<file path="src/rtl/fault_detect_monitor.sv">
// rtl/fault_detect_monitor.sv - fault-injection response checker; optional mismatch history via FDM_HISTORY_EN
module fault_detect_monitor #(
   parameter int IDX_W      = 4,
   parameter int CNT_W      = 5,
   parameter int HIST_DEPTH = 4
) (
   input  logic             clk,
   input  logic             rst,
   input  logic             start,
   input  logic             vec_valid,
   input  logic [IDX_W-1:0] vec_idx,
   input  logic             vec_last,
   input  logic             y_golden,
   input  logic             y_faulty,
   output logic             busy,
   output logic             done,
   output logic             detected,
   output logic [CNT_W-1:0] mismatch_cnt,
   output logic             first_valid,
   output logic [IDX_W-1:0] first_idx
`ifdef FDM_HISTORY_EN
   ,
   input  logic             hist_rd,
   output logic [IDX_W-1:0] hist_idx,
   output logic             hist_empty,
   output logic             hist_ovf
`endif
);

   typedef enum logic [1:0] {S_IDLE, S_RUN, S_DONE} state_t;

   localparam logic [CNT_W-1:0] CNT_MAX = '1;

   state_t           state_q, state_d;
   logic [CNT_W-1:0] cnt_q, cnt_d;
   logic             det_q, det_d;
   logic             fv_q, fv_d;
   logic [IDX_W-1:0] fidx_q, fidx_d;

   logic launch;
   logic accept;
   logic mism;

   // A start pulse only launches a campaign outside RUN; the start cycle
   // itself is never in RUN, so its sample can never be accepted.
   assign launch = start && (state_q != S_RUN);
   assign accept = (state_q == S_RUN) && vec_valid;
   assign mism   = accept && (y_golden !== y_faulty);

   // Campaign sequencing
   always_comb begin
      state_d = state_q;
      case (state_q)
         S_IDLE:  if (start) state_d = S_RUN;
         S_RUN:   if (vec_valid && vec_last) state_d = S_DONE;
         S_DONE:  if (start) state_d = S_RUN;
         default: state_d = S_IDLE;
      endcase
   end

   // State register
   always_ff @(posedge clk or posedge rst) begin
      if (rst) state_q <= S_IDLE;
      else     state_q <= state_d;
   end

   // Result next-state: cleared on launch, updated on every mismatch
   always_comb begin
      cnt_d  = cnt_q;
      det_d  = det_q;
      fv_d   = fv_q;
      fidx_d = fidx_q;
      if (launch) begin
         cnt_d  = '0;
         det_d  = 1'b0;
         fv_d   = 1'b0;
         fidx_d = '0;
      end else if (mism) begin
         if (cnt_q != CNT_MAX) cnt_d = cnt_q + CNT_W'(1);
         det_d = 1'b1;
         if (!fv_q) begin
            fv_d   = 1'b1;
            fidx_d = vec_idx;
         end
      end
   end

   // Result registers
   always_ff @(posedge clk or posedge rst) begin
      if (rst) begin
         cnt_q  <= '0;
         det_q  <= 1'b0;
         fv_q   <= 1'b0;
         fidx_q <= '0;
      end else begin
         cnt_q  <= cnt_d;
         det_q  <= det_d;
         fv_q   <= fv_d;
         fidx_q <= fidx_d;
      end
   end

   assign busy         = (state_q == S_RUN);
   assign done         = (state_q == S_DONE);
   assign detected     = det_q;
   assign mismatch_cnt = cnt_q;
   assign first_valid  = fv_q;
   assign first_idx    = fidx_q;

`ifdef FDM_HISTORY_EN
   localparam int PTR_W = $clog2(HIST_DEPTH);

   logic [IDX_W-1:0] hmem_q [HIST_DEPTH];
   logic [PTR_W:0]   wr_q, rd_q;
   logic             ovf_q;
   logic             h_full, h_empty, h_pop, h_push_ok;

   // Pointers carry one extra wrap bit so full and empty are distinguishable
   assign h_empty   = (wr_q == rd_q);
   assign h_full    = ((wr_q - rd_q) == (PTR_W+1)'(HIST_DEPTH));
   assign h_pop     = hist_rd && !h_empty;
   assign h_push_ok = mism && (!h_full || h_pop);

   // History pointers and overflow flag
   always_ff @(posedge clk or posedge rst) begin
      if (rst) begin
         wr_q  <= '0;
         rd_q  <= '0;
         ovf_q <= 1'b0;
      end else if (launch) begin
         wr_q  <= '0;
         rd_q  <= '0;
         ovf_q <= 1'b0;
      end else begin
         if (h_push_ok) wr_q <= wr_q + (PTR_W+1)'(1);
         if (h_pop)     rd_q <= rd_q + (PTR_W+1)'(1);
         if (mism && h_full && !h_pop) ovf_q <= 1'b1;
      end
   end

   // History storage; entries are only observed through the empty gate
   always_ff @(posedge clk) begin
      if (h_push_ok && !launch) hmem_q[wr_q[PTR_W-1:0]] <= vec_idx;
   end

   assign hist_idx   = h_empty ? '0 : hmem_q[rd_q[PTR_W-1:0]];
   assign hist_empty = h_empty;
   assign hist_ovf   = ovf_q;
`endif

endmodule

</file>
<file path="config.mk">
export PLATFORM = ihp-sg13g2
export DESIGN_NAME = fault_detect_monitor
export DESIGN_NICKNAME = d
export VERILOG_FILES = /design/src/rtl/fault_detect_monitor.sv
export SDC_FILE = /design/constraint.sdc
export NUM_CORES = 1
export LEC_CHECK = 0
export ABC_AREA = 1
export BUFFER_PORTS_ARGS = -buffer_cell sg13g2_buf_2
export CAP_MARGIN = 15
export CORE_AREA = 18 18 81 84
export DETAILED_ROUTE_END_ITERATION = 12
export DIE_AREA = 0 0 99 102
export SYNTH_ARGS = -nofsm -noshare
export SYNTH_HDL_FRONTEND = slang
export SYNTH_SLANG_ARGS = --single-unit
</file>
<file path="constraint.sdc">
create_clock -name clk -period 0.85 [get_ports clk]
set_input_delay 0.0425 -clock clk [delete_from_list [all_inputs] [get_ports clk]]
set_output_delay 0.0425 -clock clk [all_outputs]
set_load 0.03 [all_outputs]
</file>
<file path="ihp-sg13g2_excerpts/config.mk">
# From ihp-sg13g2/config.mk (excerpt)
# The design's config.mk overrides what is set with ?=.
export DONT_USE_CELLS += \
sg13g2_lgcp_1 \
sg13g2_sighold \
sg13g2_slgcp_1 \
sg13g2_dfrbp_2
export IO_PLACER_V ?= Metal2
export IO_PLACER_H ?= Metal3
export MIN_ROUTING_LAYER    ?= Metal2
export MAX_ROUTING_LAYER    ?= Metal5
</file>
<file path="ihp-sg13g2_excerpts/tech.lef">
# From ihp-sg13g2/lef/sg13g2_tech.lef (excerpt)
LAYER Metal2
  TYPE ROUTING ;
  DIRECTION VERTICAL ;
  PITCH 0.48 ;
  WIDTH 0.20 ;
END Metal2
LAYER Metal3
  TYPE ROUTING ;
  DIRECTION HORIZONTAL ;
  PITCH 0.42 ;
  WIDTH 0.20 ;
END Metal3
LAYER Metal4
  TYPE ROUTING ;
  DIRECTION VERTICAL ;
  PITCH 0.48 ;
  WIDTH 0.20 ;
END Metal4
LAYER Metal5
  TYPE ROUTING ;
  DIRECTION HORIZONTAL ;
  PITCH 0.42 ;
  WIDTH 0.20 ;
END Metal5
# From ihp-sg13g2/lef/sg13g2_stdcell.lef (excerpt)
SITE CoreSite
  CLASS CORE ;
  SIZE 0.48 BY 3.78 ;
END CoreSite
</file>
<file path="ihp-sg13g2_excerpts/setRC.tcl">
# From ihp-sg13g2/setRC.tcl (excerpt)
# kohm/um and pF/um, for estimates until the routed wires are extracted.
set_layer_rc -layer Metal2 -resistance 2.53519E-03 -capacitance 1.69121E-04
set_layer_rc -layer Metal3 -resistance 1.54329E-03 -capacitance 1.82832E-04
set_layer_rc -layer Metal4 -resistance 6.31424E-04 -capacitance 1.66454E-04
set_layer_rc -layer Metal5 -resistance 6.84051E-04 -capacitance 8.57431E-05
set_wire_rc -signal -resistance 2.07259E-03 -capacitance 1.73072E-04
set_wire_rc -clock -resistance 2.48603E-03 -capacitance 1.44812E-04
</file>
<file path="ihp-sg13g2_excerpts/cells.lib">
/* An excerpt, not the whole library; the values are those that the flow read. Cells: for some kinds
   of gate, the type with the most total area after synthesis (run 1). It also covers part of the
   worst setup path after layout (run 1). Some of that path's arcs have their delay table, with only
   the index points near the path's slews and loads. Further tables are examples, with their first
   few index points only. Everything else is left out. */
/* ihp-sg13g2/lib/sg13g2_stdcell_typ_1p20V_25C.lib */
library (sg13g2_stdcell_typ_1p20V_25C) {
  delay_model : table_lookup;
  capacitive_load_unit (1,pf);
  leakage_power_unit : "1pW";
  time_unit : "1ns";
  voltage_unit : "1V";
  nom_temperature : 25;
  nom_voltage : 1.2;
  operating_conditions (sg13g2_stdcell_typ_1p20V_25C) {
    process : 1;
    temperature : 25;
    voltage : 1.2;
  }
  lu_table_template (TIMING_DELAY_7x7ds1) {
    variable_1 : input_net_transition;
    variable_2 : total_output_net_capacitance;
  }
  power_lut_template (passive_POWER_7x1ds1) {
    variable_1 : input_transition_time;
  }
  cell (sg13g2_dfrbpq_1) {
    area : 48.9888;
    cell_leakage_power : 510.516;
    pin (Q) {
      direction : "output";
      function : "IQ";
    }
    pin (CLK) {
      direction : "input";
      capacitance : 0.00276968;
      internal_power () {
        rise_power (passive_POWER_7x1ds1) {
          index_1 ("0.0186, 0.0966");
          values ( \
            "0.0110468, 0.0106605" \
          );
        }
      }
    }
    pin (D) {
      direction : "input";
      capacitance : 0.00141962;
    }
    pin (RESET_B) {
      direction : "input";
      capacitance : 0.00508666;
    }
    ff (IQ,IQN) {
      clear : "RESET_B'";
      clocked_on : "CLK";
      next_state : "D";
    }
  }
  cell (sg13g2_dfrbpq_2) {
    area : 50.8032;
    pin (Q) {
      direction : "output";
      function : "IQ";
      timing () {
        related_pin : "CLK";
        timing_sense : non_unate;
        timing_type : rising_edge;
        cell_fall (TIMING_DELAY_7x7ds1) {
          index_1 ("0.0186, 0.0966, 0.174");
          index_2 ("0.001, 0.0468, 0.078");
          values ( \
            "0.166796, 0.229169, 0.264228", \
            "0.204373, 0.266674, 0.301771", \
            "0.229688, 0.291984, 0.327085" \
          );
        }
      }
    }
    pin (CLK) {
      direction : "input";
      capacitance : 0.00277906;
    }
    pin (D) {
      direction : "input";
      capacitance : 0.00142328;
    }
    pin (RESET_B) {
      direction : "input";
      capacitance : 0.00513072;
    }
    ff (IQ,IQN) {
      clear : "RESET_B'";
      clocked_on : "CLK";
      next_state : "D";
    }
  }
  cell (sg13g2_inv_1) {
    area : 5.4432;
    cell_leakage_power : 63.0032;
    pin (Y) {
      direction : "output";
      function : "!(A)";
    }
    pin (A) {
      direction : "input";
      capacitance : 0.00286745;
    }
  }
  cell (sg13g2_inv_2) {
    area : 7.2576;
    pin (Y) {
      direction : "output";
      function : "!(A)";
      timing () {
        related_pin : "A";
        timing_sense : negative_unate;
        timing_type : combinational;
        cell_rise (TIMING_DELAY_7x7ds1) {
          index_1 ("0.0186, 0.0966");
          index_2 ("0.001, 0.0468");
          values ( \
            "0.0178818, 0.0843021", \
            "0.0336635, 0.126716" \
          );
        }
      }
    }
    pin (A) {
      direction : "input";
      capacitance : 0.00567488;
    }
  }
  cell (sg13g2_nand2_1) {
    area : 7.2576;
    cell_leakage_power : 81.2456;
    pin (Y) {
      direction : "output";
      function : "!(A*B)";
    }
    pin (A) {
      direction : "input";
      capacitance : 0.00288593;
    }
    pin (B) {
      direction : "input";
      capacitance : 0.00297812;
    }
  }
  cell (sg13g2_nand2_2) {
    area : 10.8864;
    pin (Y) {
      direction : "output";
      function : "!(A*B)";
      timing () {
        related_pin : "A";
        timing_sense : negative_unate;
        timing_type : combinational;
        cell_fall (TIMING_DELAY_7x7ds1) {
          index_1 ("0.0186, 0.0966");
          index_2 ("0.001, 0.0468");
          values ( \
            "0.027759, 0.128487", \
            "0.0486642, 0.169885" \
          );
        }
      }
    }
    pin (A) {
      direction : "input";
      capacitance : 0.00559162;
    }
    pin (B) {
      direction : "input";
      capacitance : 0.00571313;
    }
  }
  cell (sg13g2_nor2_2) {
    area : 10.8864;
    cell_leakage_power : 165.861;
    pin (Y) {
      direction : "output";
      function : "!(A+B)";
      timing () {
        related_pin : "A";
        timing_sense : negative_unate;
        timing_type : combinational;
        cell_rise (TIMING_DELAY_7x7ds1) {
          index_1 ("0.0186, 0.0966");
          index_2 ("0.001, 0.0234, 0.039");
          values ( \
            "0.0393946, 0.106203, 0.15156", \
            "0.0627281, 0.136898, 0.183051" \
          );
        }
      }
    }
    pin (A) {
      direction : "input";
      capacitance : 0.00580332;
    }
    pin (B) {
      direction : "input";
      capacitance : 0.00560432;
    }
  }
  cell (sg13g2_xnor2_1) {
    area : 14.5152;
    cell_leakage_power : 194.767;
    pin (Y) {
      direction : "output";
      function : "!(A^B)";
    }
    pin (A) {
      direction : "input";
      capacitance : 0.00562179;
    }
    pin (B) {
      direction : "input";
      capacitance : 0.00508831;
    }
  }
}
</file>
-- Word level (Yosys, flattened, before mapping)
Cells that the tools add are included.
- input port bits: 11
- memories: 0
- output and inout port bits: 13
- ROM bits: 0
- bits in latches: 0
- flip-flop bits (word level): 12
- RAM bits: 0
- logic and storage cells: 35
- add/sub/neg operators: 1
- $mul: 0
- muxes and demuxes: 11
- divide/modulo/power cells: 0
- equal/unequal tests: 8
- magnitude comparators: 0
- reduce and logical (&&, ||, !) cells: 11
- shift-type cells: 0
- bitwise gates (word level): 0
- operators by type and width (kind ; count):
    5-bit 2-to-1 mux ; 3
    4-bit 2-to-1 mux ; 3
    2-bit by 1-bit inequality test with 1-bit output, second input constant ; 4
    2-bit AND reduction ; 3
    5-bit by 1-bit adder with 5-bit output, second input constant ; 1
    5-bit inequality test, second input constant ; 1
    1-bit logical AND ; 4
    2-bit 2-to-1 mux ; 2
    2-bit case mux with 2 select lines ; 1
    2-bit nonzero test ; 2
    2-bit by 1-bit == test with 1-bit output, second input constant ; 1
    2-bit == test, second input constant ; 1
    2-bit zero test ; 1
    1-bit 2-to-1 mux ; 2
    2-bit OR reduction ; 1
    1-bit case inequality test ; 1

-- Depth between registers and ports, before layout
Gate-level depths: netlist (run 1).
- word-level depth: 5
- depth in mapped cells: 9
- mapped depth without buffers: 9

-- Least setup slack after synthesis (run 1)
OpenSTA, ideal clock, no wires.
- path kind: register to register
- from: register cnt_q[0] (netlist: mismatch_cnt[0])
- to: register cnt_q[0] (netlist: mismatch_cnt[0])
- arrival: 713 ps
- stages on the path, launching flop included: 6
- slack: 17 ps
- path through: dfrbpq_1 nand2_2 nor3_1 nand3_1 nand3_1 nand2_1
- longest elaborated chain between the ends: 4
- elaborated cells between the ends (all ways): 7
- RTL lines (what ; RTL line ; text):
    start, declared ; 35 ; logic [CNT_W-1:0] cnt_q, cnt_d;
    start signal, assigned ; 96 ; cnt_q <= cnt_d;
    5-bit by 1-bit adder with 5-bit output ; 79 ; if (cnt_q != CNT_MAX) cnt_d = cnt_q + CNT_W'(1);
    5-bit 2-to-1 mux ; 79 ;
    5-bit 2-to-1 mux ; 78 ; end else if (mism) begin
    5-bit 2-to-1 mux ; 73 ; if (launch) begin
Several ways; a longest one is shown, not always the timed one. The select of a mux whose other input is x is not followed.
A chain may end at the register's enable or synchronous reset.

-- Worst setup path after layout (run 1)
- from: register state_q[1]
- to: register cnt_q[1] (netlist: mismatch_cnt[1])
- longest elaborated chain between the ends: 5
- elaborated cells between the ends (all ways): 9
- RTL lines (what ; RTL line ; text):
    start, declared ; 34 ; state_t state_q, state_d;
    start signal, assigned ; 64 ; else state_q <= state_d;
    2-bit by 1-bit == test with 1-bit output ; 47 ; assign accept = (state_q == S_RUN) && vec_valid;
    1-bit logical AND ; 47 ;
    1-bit logical AND ; 48 ; assign mism = accept && (y_golden !== y_faulty);
    2-bit nonzero test (no source line) ; - ;
    2-bit AND reduction (no source line) ; - ;
Several ways; a longest one is shown, not always the timed one.

-- The excerpt's cells in the synthesized netlist (run 1)
- cells by type (cell ; count ; total area (um^2)):
    dfrbpq_1 ; 12 ; 587.9
    nand2_1 ; 22 ; 159.7
    nand2_2 ; 6 ; 65.3
    inv_1 ; 6 ; 32.7
    nor2_2 ; 3 ; 32.7
    xnor2_1 ; 2 ; 29.0
    inv_2 ; 2 ; 14.5
    other types (10) ; 23 ; 219.5
    all cells ; 76 ; 1141.3

-- Slew, load and delay along the final worst setup path (run 1)
With extracted wires. A load is pins plus wire; the timer also models wire resistance, so a delay can differ from the table's value at that load.
- path kind: register to register
- launch clock arrival: 0.1612 ns
- arc by arc (cell ; arc ; transitions ; input wire delay (ns) ; slew at the input (ns) ; fanout ; output load (pF) ; cell delay (ns)):
    dfrbpq_2 ; CLK to Q ; rise to fall ; 0.0000 ; 0.0631 ; 1 ; 0.0125 ; 0.2037
    inv_4 ; A to Y ; fall to rise ; 0.0002 ; 0.0324 ; 2 ; 0.0109 ; 0.0270
    nand2_2 ; B to Y ; rise to fall ; 0.0001 ; 0.0208 ; 4 ; 0.0236 ; 0.0834
    inv_2 ; A to Y ; fall to rise ; 0.0002 ; 0.0825 ; 2 ; 0.0091 ; 0.0465
    nand2_2 ; A to Y ; rise to fall ; 0.0001 ; 0.0363 ; 1 ; 0.0065 ; 0.0451
    nor2_2 ; A to Y ; fall to rise ; 0.0000 ; 0.0339 ; 3 ; 0.0144 ; 0.0847
    nand2_2 ; B to Y ; rise to fall ; 0.0002 ; 0.0802 ; 5 ; 0.0221 ; 0.1030
    inv_2 ; A to Y ; fall to rise ; 0.0002 ; 0.0796 ; 2 ; 0.0143 ; 0.0556
    nand2_2 ; A to Y ; rise to fall ; 0.0001 ; 0.0454 ; 1 ; 0.0043 ; 0.0428
    nand2_1 ; B to Y ; fall to rise ; 0.0000 ; 0.0317 ; 1 ; 0.0023 ; 0.0346
- arrival: 0.8886 ns
- data required time: 0.9013 ns
- slack: 0.0128 ns

==> results by stage, run 1 <==
Status:
- The run finished with clean final reports.

Synthesis:
- The share of the synthesized area in the top cell type is 51.5%.
- In the synthesized netlist the dominant register cell turns out to be sg13g2_dfrbpq_1.
- The most frequent cell after synthesis is sg13g2_nand2_1.
- The flip-flop and latch count after synthesis is 12.
- Counting instances in the post-synthesis netlist gives the leading cell types as sg13g2_nand2_1 (22), sg13g2_dfrbpq_1 (12), sg13g2_nand3_1 (7).
- The mapped netlist covers 1140 um2.
- By area the synthesized netlist is led by sg13g2_dfrbpq_1 (52%), sg13g2_nand2_1 (14%), sg13g2_nand2_2 (5.7%).
- The cell type contributing the most total cell area after synthesis is sg13g2_dfrbpq_1.
- Dividing the synthesized area by the synthesized cell count gives 15.0 um2.
- The number of different library cells used by synthesis comes to 17.
- The post-synthesis instance total is 76.
- After synthesis, flip-flops and latches occupy 51.5% of the total area.
- For this run, the number of Yosys warnings is 1.
- The number of nets in the synthesized netlist is 87.

Timing:
- After layout, the worst path uses 98.5% of the clock period.
- Setup violations remaining at the end of the flow were counted as 0.
- Setup repair after global routing could not meet its margin everywhere.
- The number of pins with negative max-slew slack in the final report was 0.
- The max-fanout violation count is 0.
- The slew at the pin with the worst max-slew slack is 0.135 ns.
- The worst-case clock skew is 0.00282 ns.
- The worst max-slew margin expressed relative to the limit is 94.6%.
- The hold violation total from the final report is 0.
- The slack of the critical path is 0.0128 ns.
- The shortest period the worst path allows is 0.837 ns.
- The maximum achievable frequency is 1190 MHz.

CTS:
- The number of buffers added to fix hold violations after cts is 0.
- The maximum root-to-sink buffer count is 2.
- The clock edge transition at the registers on the reported setup and hold paths is 0.07 ns.
- The source-to-sink clock delay at the later pin of the worst-skew pair is 0.16 ns.
- TritonCTS built the clock tree.
- The CTS sink count is 12.
- The clock tree root buffer cell is sg13g2_buf_2.
- The maximum level of the CTS H-tree is 1.
- The total clock buffers created by CTS is 3.

Floorplan:
- From bottom edge to top edge, the die measures 102 um.
- The count of pins on the block boundary is 24.
- The width of the die is 99 um.
- During tapcell insertion the tool placed 0 well taps.
- The initial core utilization is 28.5%.
- In this run the standard cell core region covers 4010 um2.
- The die area is 10100 um2.
- The standard-cell row count is 17.

Setup path:
- Along the worst path, the maximum fanout reaches 5.
- The critical path data arrival time is 0.89 ns.
- The type of origin of the critical path is a register.
- The type of destination of the critical path is a register.
- The critical path required time is 0.90 ns.
- The startpoint-to-endpoint class of the critical path is reg2reg.

Route:
- Dividing the detail-routed wire length by the instance count gives 19.5 um.
- The post-detailed-route via-to-cell ratio is 4.86.
- The remaining antenna violation count after routing is 0.
- The wire length on Metal3 is 949 um.
- The pre-antenna-repair detailed-routing pass consisted of 4 iterations.
- The number of remaining DRC errors is 0.
- The routed design has 2260 um of wire.
- After detailed routing, the wire length on Metal2 is 1310 um.
- The via count of the routed design is 564.
- The routed design uses 0 um of Metal4 wire.
- The first-iteration detailed-routing DRC count is 24.

Flow run:
- Max-cap violations in this run came to 0.

Final layout:
- Fill cells in the final layout number 274.
- In the final layout, the share of cells above drive strength 1 is 46.6%.
- The layout net count is 129.
- For this run, the share of the core covered by cells in the final layout is 38.1%.
- The antenna diode count is 0.
- Compared with the post-synthesis result, the final layout area differs by 33.9%.

Placed design:
- The placed wire-length estimate after detailed placement is 1850 um.
- The number of port buffers is 23.
- At the end of routability-driven placement, the weighted congestion stood at 0.514.
- Prior to clock tree synthesis, the placed netlist has a worst setup slack of -0.0242 ns.

Global route:
- For this run the aggregate overflow at the end of global routing stands at 0.
- The via count of the first global-routing pass was 607.
- The first global-routing pass estimated 3590 um of wire.
- The initial antenna violation count is 0.
- In the global route stage, overall resource usage came out at 3.29%.
- The maximum number of pins on one net before global-route repair is 9.

Power and ir drop:
- IR analysis of the VDD net gives a maximum drop of 12.7 mV.
- The analysis attributes to cell leakage a power of 160 nW.
- In this run the power density over the cells is 1350 nW/um2.

Min path:
- In this run the worst hold path is classified as in2reg.
timing repair:
item	in CTS	in global routing
resized for setup	1	12
pin swaps	4	7
endpoints found under the hold margin	0	0
setup endpoints to repair	5	8
setup buffers	4	4
placed cells by master, fill, tap and decap left out, types with 2 or more instances in the layout:
cell              n
sg13g2_nor2_2     3
sg13g2_inv_1      6
sg13g2_nand2_1   13
sg13g2_buf_2     29
sg13g2_inv_2      2
sg13g2_nand3_1    7
sg13g2_nor2_1     4
sg13g2_dfrbpq_1  10
sg13g2_o21ai_1    3
sg13g2_dfrbpq_2   2
sg13g2_nand2_2   15
sg13g2_a21oi_1    2
sg13g2_xnor2_1    2
sg13g2_xor2_1     2
sg13g2_buf_1     12
worst max-delay path, cell delays in order (launching register included):
cell and delay (ns):
sg13g2_dfrbpq_2 0.20, sg13g2_inv_4 0.03, sg13g2_nand2_2 0.08, sg13g2_inv_2 0.05, sg13g2_nand2_2 0.05, sg13g2_nor2_2 0.08, sg13g2_nand2_2 0.10, sg13g2_inv_2 0.06
sg13g2_nand2_2 0.04, sg13g2_nand2_1 0.03
layer usage:
metal | track usage (%) | vias to the layer above | share of wire (%)
Metal1 | - | 325 | -
Metal2 | 7.85 | 239 | 58
Metal3 | 5.50 | 0 | 42
Metal4 | 0 | 0 | 0
Metal5 | 0 | - | 0
state kept, by name (all words and copies together) (netlist names):
name and flops:
first_valid 1, first_idx 4, mismatch_cnt 5, state_q 2
metrics by stage:
step	instance area, um2	TNS (ns)	power (mW)	hold WS (ns)	instances
2_1_floorplan	1140	0	1.56	0.145	76
3_3_place_gp	1400	0	1.81	0.214	105
3_5_place_dp	1400	-0.0392	1.83	0.218	105
4_1_cts	1460	-0.0000251	2.03	0.0322	112
5_1_grt	1530	-0.293	2.19	0.0185	116
6_report	1530	0	2.06	0.0335	116
where the power goes:
part	total, mW	internal [mW]	switching, mW
clock network	0.179	0.0707	0.109
logic	0.800	0.295	0.505
registers	1.08	1.01	0.0711
path summary, 6_finish.rpt:
check / start / to / slack (ns) / cells past startpoint
worst max-delay path: state_q[1] / mismatch_cnt[1] / 0.01 / 9
worst min-delay path: vec_idx[2] / first_idx[2] / 0.03 / 3
worst max register to register: state_q[1] / mismatch_cnt[1] / 0.01 / 9
worst min register to register: first_idx[0] / first_idx[0] / 0.30 / 2
max in group asynchronous: rst / mismatch_cnt[2] / 0.47 / 3
min in group asynchronous: rst / first_idx[3] / 0.17 / 2
final cells by class:
class	instances	area (um2)	area share, %
flip-flops and latches	12	591	38.7
repair buffers	38	323	21.1
inverters	9	58.1	3.80
clock buffers	3	27.2	1.78
multi-input cells	54	528	34.6
logic make-up (layout without fill, tap and decap cells):
kind of cell,count (synthesis),after routing,share of synthesized area (%)
AND/OR/NAND/NOR,45,45,33.7
XOR/XNOR,4,4,5.09
buffers and inverters,10,50,5.72
flip-flops,12,12,51.5
AO/OA/AOI/OAI,5,5,3.97
Note: power is estimated with default switching activity, not from simulation.
==> run 2, diff against run 1 <==
==> constraint.sdc (replaced) <==
create_clock -name clk -period 0.8 [get_ports clk]
set_input_delay 0.04 -clock clk [delete_from_list [all_inputs] [get_ports clk]]
set_output_delay 0.04 -clock clk [all_outputs]
set_load 0.03 [all_outputs]
==> run 2 against run 1 <==
Effect of this change:
- flip-flop and latch count did not move
- combinational power rose by 25%
- the flow now finishes with violations (setup timing)
- fmax decreased by 3.2%
==> results by stage, run 2 (synthesis results as in run 1) <==
Final layout:
- The finished layout cell area is 1610 um2 (+5.5%).
- The number of flip-flops under the largest register name is 5 (unchanged).
- The final standard cell utilization of the core is 40.2% (+2.1 points).
- In the layout the commonest cells are sg13g2_buf_2 (28), sg13g2_nand2_1 (19), sg13g2_buf_1 (14).
- The antenna diode count is 0 (unchanged).
- From synthesis to final layout, the design area changed by 41.2%.
- The layout net count is 133 (+3.1%).
- The most frequent standard cell in the layout excluding fill and tap cells is sg13g2_buf_2.
- The fraction of layout cells with a size suffix above 1 was 44.6% (-1.9 points).

Global route:
- The wire length of the first global-routing pass was 3810 um (+6.0%).
- The global routing usage summed across all routing layers is 3.48% (+0.20 points).
- The maximum number of pins on one net before global-route repair is 8 (-1).
- The total global routing overflow came to 0 (unchanged).
- The initial antenna violation count came to 0 (unchanged).
- The via count of the first global-routing pass is 617 (+1.6%).

Timing:
- The final clock period utilization by the worst path is 108% (+9.6 points).
- The worst-case clock skew is 0.00998 ns (+0.00716 ns).
- The shortest period the worst path allows is 0.865 ns (+0.0277 ns).
- The hold violation total from the final report is 0 (unchanged).
- The max-fanout violation count is 0 (unchanged).
- The worst max-slew margin expressed relative to the limit is 90.9% (-3.7 points).
- The maximum achievable frequency is 1160 MHz (-3.2%).
- The slew at the pin with the worst max-slew slack is 0.227 ns (+0.0927 ns).
- Setup repair after global routing could not meet its margin everywhere.
- The slack of the critical path came to -0.0649 ns (-0.0777 ns).
- The total of endpoints with negative setup slack in the final report came to 8 (+8).
- The number of pins with negative max-slew slack in the final report is 0 (unchanged).

Setup path:
- The critical path data arrival time is 0.92 ns (+0.03 ns).
- The startpoint identified for the worst register-to-register timing path is state_q[1].
- The setup slack of the most critical reg-to-reg path is -0.06 ns (-0.08 ns).
- The worst setup path is of the reg2reg kind.
- The worst-path maximum fanout is 5 (unchanged).
- The critical path required time is 0.86 ns (-0.04 ns).
- Tracing the worst setup path back leads to its startpoint at state_q[1].
- STA classifies the critical path endpoint as a register.
- The type of origin of the critical path is a register.

Floorplan:
- The well-tap cell count was 0 (unchanged).
- The die area is 10100 um2 (unchanged).
- The initial core utilization came to 28.5% (unchanged).
- The count of pins on the block boundary is 24 (unchanged).
- The placeable core region is 4010 um2 (unchanged).
- The standard-cell row count came to 17 (unchanged).
- The width of the die was 99 um (unchanged).
- The die extent in y is 102 um (unchanged).

CTS:
- The clock edge transition at the registers on the reported setup and hold paths is 0.08 ns (about the same).
- The maximum root-to-sink buffer count is 2 (unchanged).
- The maximum level of the CTS H-tree is 1 (unchanged).
- The total clock buffers created by CTS was 3 (unchanged).
- The CTS sink count is 12 (unchanged).
- The clock tree root buffer cell is sg13g2_buf_2.
- The clock tree from TritonCTS is built.
- The source-to-sink clock delay at the later pin of the worst-skew pair is 0.17 ns (about the same).

Min path:
- The worst hold path begins at vec_idx[0].
- The path class of the tightest hold or removal check is in2reg.

Route:
- The first-iteration detailed-routing DRC count is 38 (+58%).
- The remaining antenna violation count after routing was 0 (unchanged).
- The post-detailed-route via-to-cell ratio is 4.88 (+0.29%).
- The number of remaining DRC errors is 0 (unchanged).
- The first-pass iteration count of the detailed router is 2 (-2).
- The routed length per placed instance is 20.0 um (+3.0%).
- The total length of routed wires is 2430 um (+7.4%).
- The via count of the routed design came to 590 (+4.6%).

Power and ir drop:
- The sequential power share is 48.7% (-3.8 points).
- The maximum resistive drop on vdd came to 11.5 mV (-9.3%).
- The total internal power is 1.60 mW (+17%).
- The power density over the cells was 1470 nW/um2 (+9.3%).
- The leakage power figure came to 158 nW (-0.76%).
- The part of the total power dissipated in the clock network came to 9.2% (+0.5 points).
- The total design power is 2.38 mW (+15%).
- The combinational share of power is 42.1% (+3.3 points).
- The switching share of power came to 32.5% (-0.78 points).
- The switching power of the nets came to 771 uW (+13%).

Status:
- The checks that failed: setup timing.
- The flow ran to the end, but the final reports show violations.

Placed design:
- The placed cell area came to 1460 um2 (+4.7%).
- The routability congestion estimate is 0.534 (+3.9%).
- The pre-CTS setup slack is -0.0482 ns (-0.0240 ns).
- The placed wire-length estimate after detailed placement is 1880 um (+1.4%).
- The number of port buffers came to 23 (unchanged).

Flow run:
- The max-capacitance violation count came to 0 (unchanged).
[run 2: changes by cell type in the layout (fill, tap and decap cells not counted), sizes merged]
cell	change
dlygate4sd3	+1
buf	+4
[run 2: worst max-delay path, cell delays in order (launching register included)]
cell and delay (ns):
sg13g2_dfrbpq_2 0.21, sg13g2_inv_4 0.03, sg13g2_nand2_2 0.08, sg13g2_inv_4 0.04, sg13g2_nand2_2 0.05, sg13g2_nor2_2 0.10, sg13g2_nand2_2 0.11, sg13g2_inv_2 0.05
sg13g2_nand2_2 0.05, sg13g2_nand2_2 0.03
[run 2: timing repair]
| action | 4_1_cts | 5_1_grt |
|---|---|---|
| hold buffers | 0 | 1 |
| setup buffers | 2 | 4 |
| hold endpoints to repair | 0 | 1 |
| pin swaps | 5 | 9 |
| resized for setup | 4 | 11 |
| gates cloned | 0 | 0 |
| setup endpoints to repair | 7 | 11 |
[run 2: per-stage QoR]
stage	hold WS, ns	cells	setup TNS, ns
after floorplan	0.143	76	-0.0126
after global placement	0.212	111	-0.0468
after detailed placement	0.211	111	-0.135
after CTS	0.0116	117	-0.331
after global routing	0.0274	121	-1.25
final	0.0354	121	-0.396
[run 2: power groups by stage]
stage / clock network, mW / logic (mW) / registers, mW
final: 0.218 / 1.00 / 1.16
after global routing: 0.260 / 1.10 / 1.17
after CTS: 0.228 / 0.861 / 1.16
after detailed placement: 0 / 0.838 / 1.17
after global placement: 0 / 0.821 / 1.16
after floorplan: 0 / 0.358 / 1.32
[run 2: routing by layer]
layer	track usage (%)	routed length, um	share of wire (%)	up-vias
Metal3	5.98	1090	45	4
Metal2	8.13	1320	54	253
Metal1	-	-	-	333
Metal5	0	0	0	-
Metal4	0	22	0.91	0
[run 2: path summary, 6_finish.rpt]
check	endpoint	depth (start not counted)
worst max-delay path	mismatch_cnt[2]	9
worst min-delay path	first_idx[0]	3
worst max register to register	mismatch_cnt[2]	9
worst min register to register	first_idx[1]	2
max in group asynchronous	mismatch_cnt[2]	3
min in group asynchronous	first_valid	2
[run 2: layout make-up]
class	count	area [um2]
repair buffers	42	408
inverters	9	63.5
flip-flops and latches	12	595
multi-input cells	54	510
clock buffers	4	34.5
fillers	263	2400
==> run 3, diff against run 2 <==
--- a/config.mk
+++ b/config.mk
@@ -11,6 +11,7 @@
 export CORE_AREA = 18 18 81 84
 export DETAILED_ROUTE_END_ITERATION = 12
 export DIE_AREA = 0 0 99 102
+export SETUP_SLACK_MARGIN = 0.4
 export SYNTH_ARGS = -nofsm -noshare
 export SYNTH_HDL_FRONTEND = slang
 export SYNTH_SLANG_ARGS = --single-unit
==> run 3 against run 2 <==
Effect of this change:
- power increased by 33%
- setup slack improved by 0.0032 ns
- largest power group is now combinational logic
- clock power about the same
- cell count increased by 6.6%
- die area unchanged
- non-clock buffer count increased by 8
- core utilization increased by 11 points
- count of clock-buffer cells in the layout unchanged
- highest routed layer unchanged
- sequential power about the same
- the flow still finishes with violations (setup timing)
==> results by stage, run 3 (synthesis results as in run 1) <==
Route:
- The number of remaining DRC errors is 0 (unchanged).
- The via count of the routed design was 634 (+7.5%).
- The post-detailed-route via-to-cell ratio came to 4.91 (+0.79%).
- The first-iteration detailed-routing DRC count came to 32 (-16%).
- The remaining antenna violation count after routing came to 0 (unchanged).
- The first-pass iteration count of the detailed router is 3 (+1).
- The total length of routed wires came to 2770 um (+14%).
- The routed length per placed instance is 21.5 um (+7.3%).

Final layout:
- Leaving out fill and tap cells, the most frequent cell in the layout is sg13g2_buf_2.
- The multi-input logic area came to 544 um2 (+6.8%).
- The layout net count is 141 (+6.0%).
- The sequential cell area is 606 um2 (+1.8%).
- The number of flip-flops under the largest register name is 5 (unchanged).
- The relative area change from synthesis to final layout is 79.2%.
- Leaving out fill and tap cells, the most frequent cells in the layout are sg13g2_buf_2 (20), sg13g2_nand2_2 (18), sg13g2_buf_1 (15), sg13g2_buf_8 (15).
- The fraction of layout cells with a size suffix above 1 is 61.2% (+17 points).
- The finished layout cell area came to 2040 um2 (+27%).
- The antenna diode count is 0 (unchanged).
- The final standard cell utilization of the core is 51.0% (+11 points).
- The filler cell count is 241 (-8.4%).

CTS:
- The maximum level of the CTS H-tree was 1 (unchanged).
- The source-to-sink clock delay at the later pin of the worst-skew pair is 0.17 ns (about the same).
- The tree is rooted in a sg13g2_buf_2.
- The clock tree from TritonCTS is built.
- The CTS sink count is 12 (unchanged).
- The total clock buffers created by CTS is 3 (unchanged).
- The clock edge transition at the registers on the reported setup and hold paths was 0.08 ns (about the same).
- The number of buffers added to fix hold violations after cts is 0 (unchanged).
- The maximum root-to-sink buffer count is 2 (unchanged).

Timing:
- The worst-case clock skew is 0.00822 ns (-0.00176 ns).
- The worst max-slew margin expressed relative to the limit is 94.9% (+4.0 points).
- The slew at the pin with the worst max-slew slack is 0.127 ns (-0.101 ns).
- The max-fanout violation count is 0 (unchanged).
- The final clock period utilization by the worst path is 108% (-0.40 points).
- The number of pins with negative max-slew slack in the final report came to 0 (unchanged).
- The maximum achievable frequency is 1160 MHz (+0.37%).
- Setup repair after global routing could not meet its margin everywhere.
- The hold violation total from the final report is 0 (unchanged).
- The shortest period the worst path allows is 0.862 ns (-0.00321 ns).
- The slack of the critical path is -0.0617 ns (+0.00321 ns).
- The total of endpoints with negative setup slack in the final report was 10 (+2).

Power and ir drop:
- The maximum resistive drop on vdd is 9.46 mV (-18%).
- The total design power is 3.15 mW (+33%).
- The power density over the cells is 1540 nW/um2 (+4.5%).
- The leakage power figure was 142 nW (-10%).

Setup path:
- The endpoint identified for the worst register-to-register timing path is first_idx[2].
- The source of the worst register-to-register timing path is state_q[1].
- The critical path required time is 0.87 ns (about the same).
- The worst-path maximum fanout is 4 (-1).
- The critical path data arrival time is 0.93 ns (about the same).
- Traced cell by cell, the critical path runs through inv_4, nand2_2, nor2b_2, nand2_2, nor2_2, buf_2, nand2_2, nand2_2.
- The critical path's largest stage delay is 0.21 ns (about the same).
- The timing startpoint of the critical path is state_q[1].
- STA classifies the critical path endpoint as a register.
- The depth of the worst register-to-register path came to 8 (-1).
- The type of origin of the critical path is a register.
- The startpoint-to-endpoint class of the critical path is reg2reg.
- Among the stages of the critical path, the cell type that occurs most often is sg13g2_nand2_2.
- The setup slack of the most critical reg-to-reg path was -0.06 ns (about the same).
- The slowest stage of the critical path is the sg13g2_dfrbpq_2 cell.

Placed design:
- The routability congestion estimate is 0.480 (-10%).
- The placed cell area was 1450 um2 (-0.74%).
- The placed wire-length estimate after detailed placement is 1910 um (+1.8%).
- The number of port buffers is 23 (unchanged).

Flow run:
- The max-capacitance violation count is 0 (unchanged).

Floorplan:
- The die extent in y is 102 um (unchanged).
- The placeable core region was 4010 um2 (unchanged).
- The width of the die is 99 um (unchanged).
- The initial core utilization is 28.5% (unchanged).
- The standard-cell row count is 17 (unchanged).
- The die area is 10100 um2 (unchanged).
- The count of pins on the block boundary came to 24 (unchanged).
- The well-tap cell count came to 0 (unchanged).

Status:
- The run finished, with violations left.
- The final reports fail on setup timing.

Global route:
- The wire length of the first global-routing pass is 4250 um (+12%).
- The maximum number of pins on one net before global-route repair is 9 (+1).
- The initial antenna violation count is 0 (unchanged).
- The total global routing overflow is 0 (unchanged).
- The via count of the first global-routing pass is 694 (+12%).
- The global routing usage summed across all routing layers is 3.93% (+0.45 points).

Min path:
- The worst hold path depth is 3 (unchanged).
- The class of the most critical hold timing path is in2reg.
- For hold timing, the worst endpoint is first_idx[1].
- The worst min-delay path startpoint is vec_idx[1].
run 3: critical path: cells and delay by family, from the launching register on:
kind | cells | cell delay, ns
flip-flops | 1 | 0.21
AND/OR/NAND/NOR | 6 | 0.43
buffers and inverters | 2 | 0.14
run 3: power by group:
group,internal [mW],switching (mW)
sequential,1.09,0.0990
clock,0.0891,0.128
combinational,1.04,0.698
run 3: timing repair:
action	4_1_cts	5_1_grt
pin swaps	16	9
setup buffers	10	5
setup endpoints to repair	25	25
resized for setup	47	19
endpoints found under the hold margin	0	1
run 3: cell type report:
type                       count  area share (%)
inverter                       9            3.37
clock buffer                   4            1.69
timing repair buffer          50            38.7
sequential                    12            29.6
multi-input combinational     54            26.6
run 3: worst max path at each step:
stage	endpoint	cells after the start	slack [ns]
after floorplan	mismatch_cnt[2]	9	0.02
after global placement	first_idx[0]	8	-0.03
after detailed placement	first_idx[2]	8	-0.05
after CTS	first_idx[2]	8	-0.03
after global routing	first_idx[0]	8	-0.13
final	first_idx[2]	8	-0.06
run 3: metrics by stage:
step	hold slack (ns)	TNS (ns)	std cells	setup slack, ns
global placement	0.211	-0.125	110	-0.0315
CTS	0.0161	-0.152	124	-0.0286
detailed placement	0.216	-0.182	110	-0.0493
global route	-0.00364	-0.978	129	-0.129
floorplan	0.143	0	76	0.0211
finish	0.0177	-0.367	129	-0.0617
run 3: metal layers:
layer / track usage [%] / up-vias / routed length (um)
Metal1: - / 351 / -
Metal2: 10.4 / 271 / 1710
Metal3: 5.80 / 12 / 1020
Metal4: 0 / 0 / 46
Metal5: 0 / - / 0
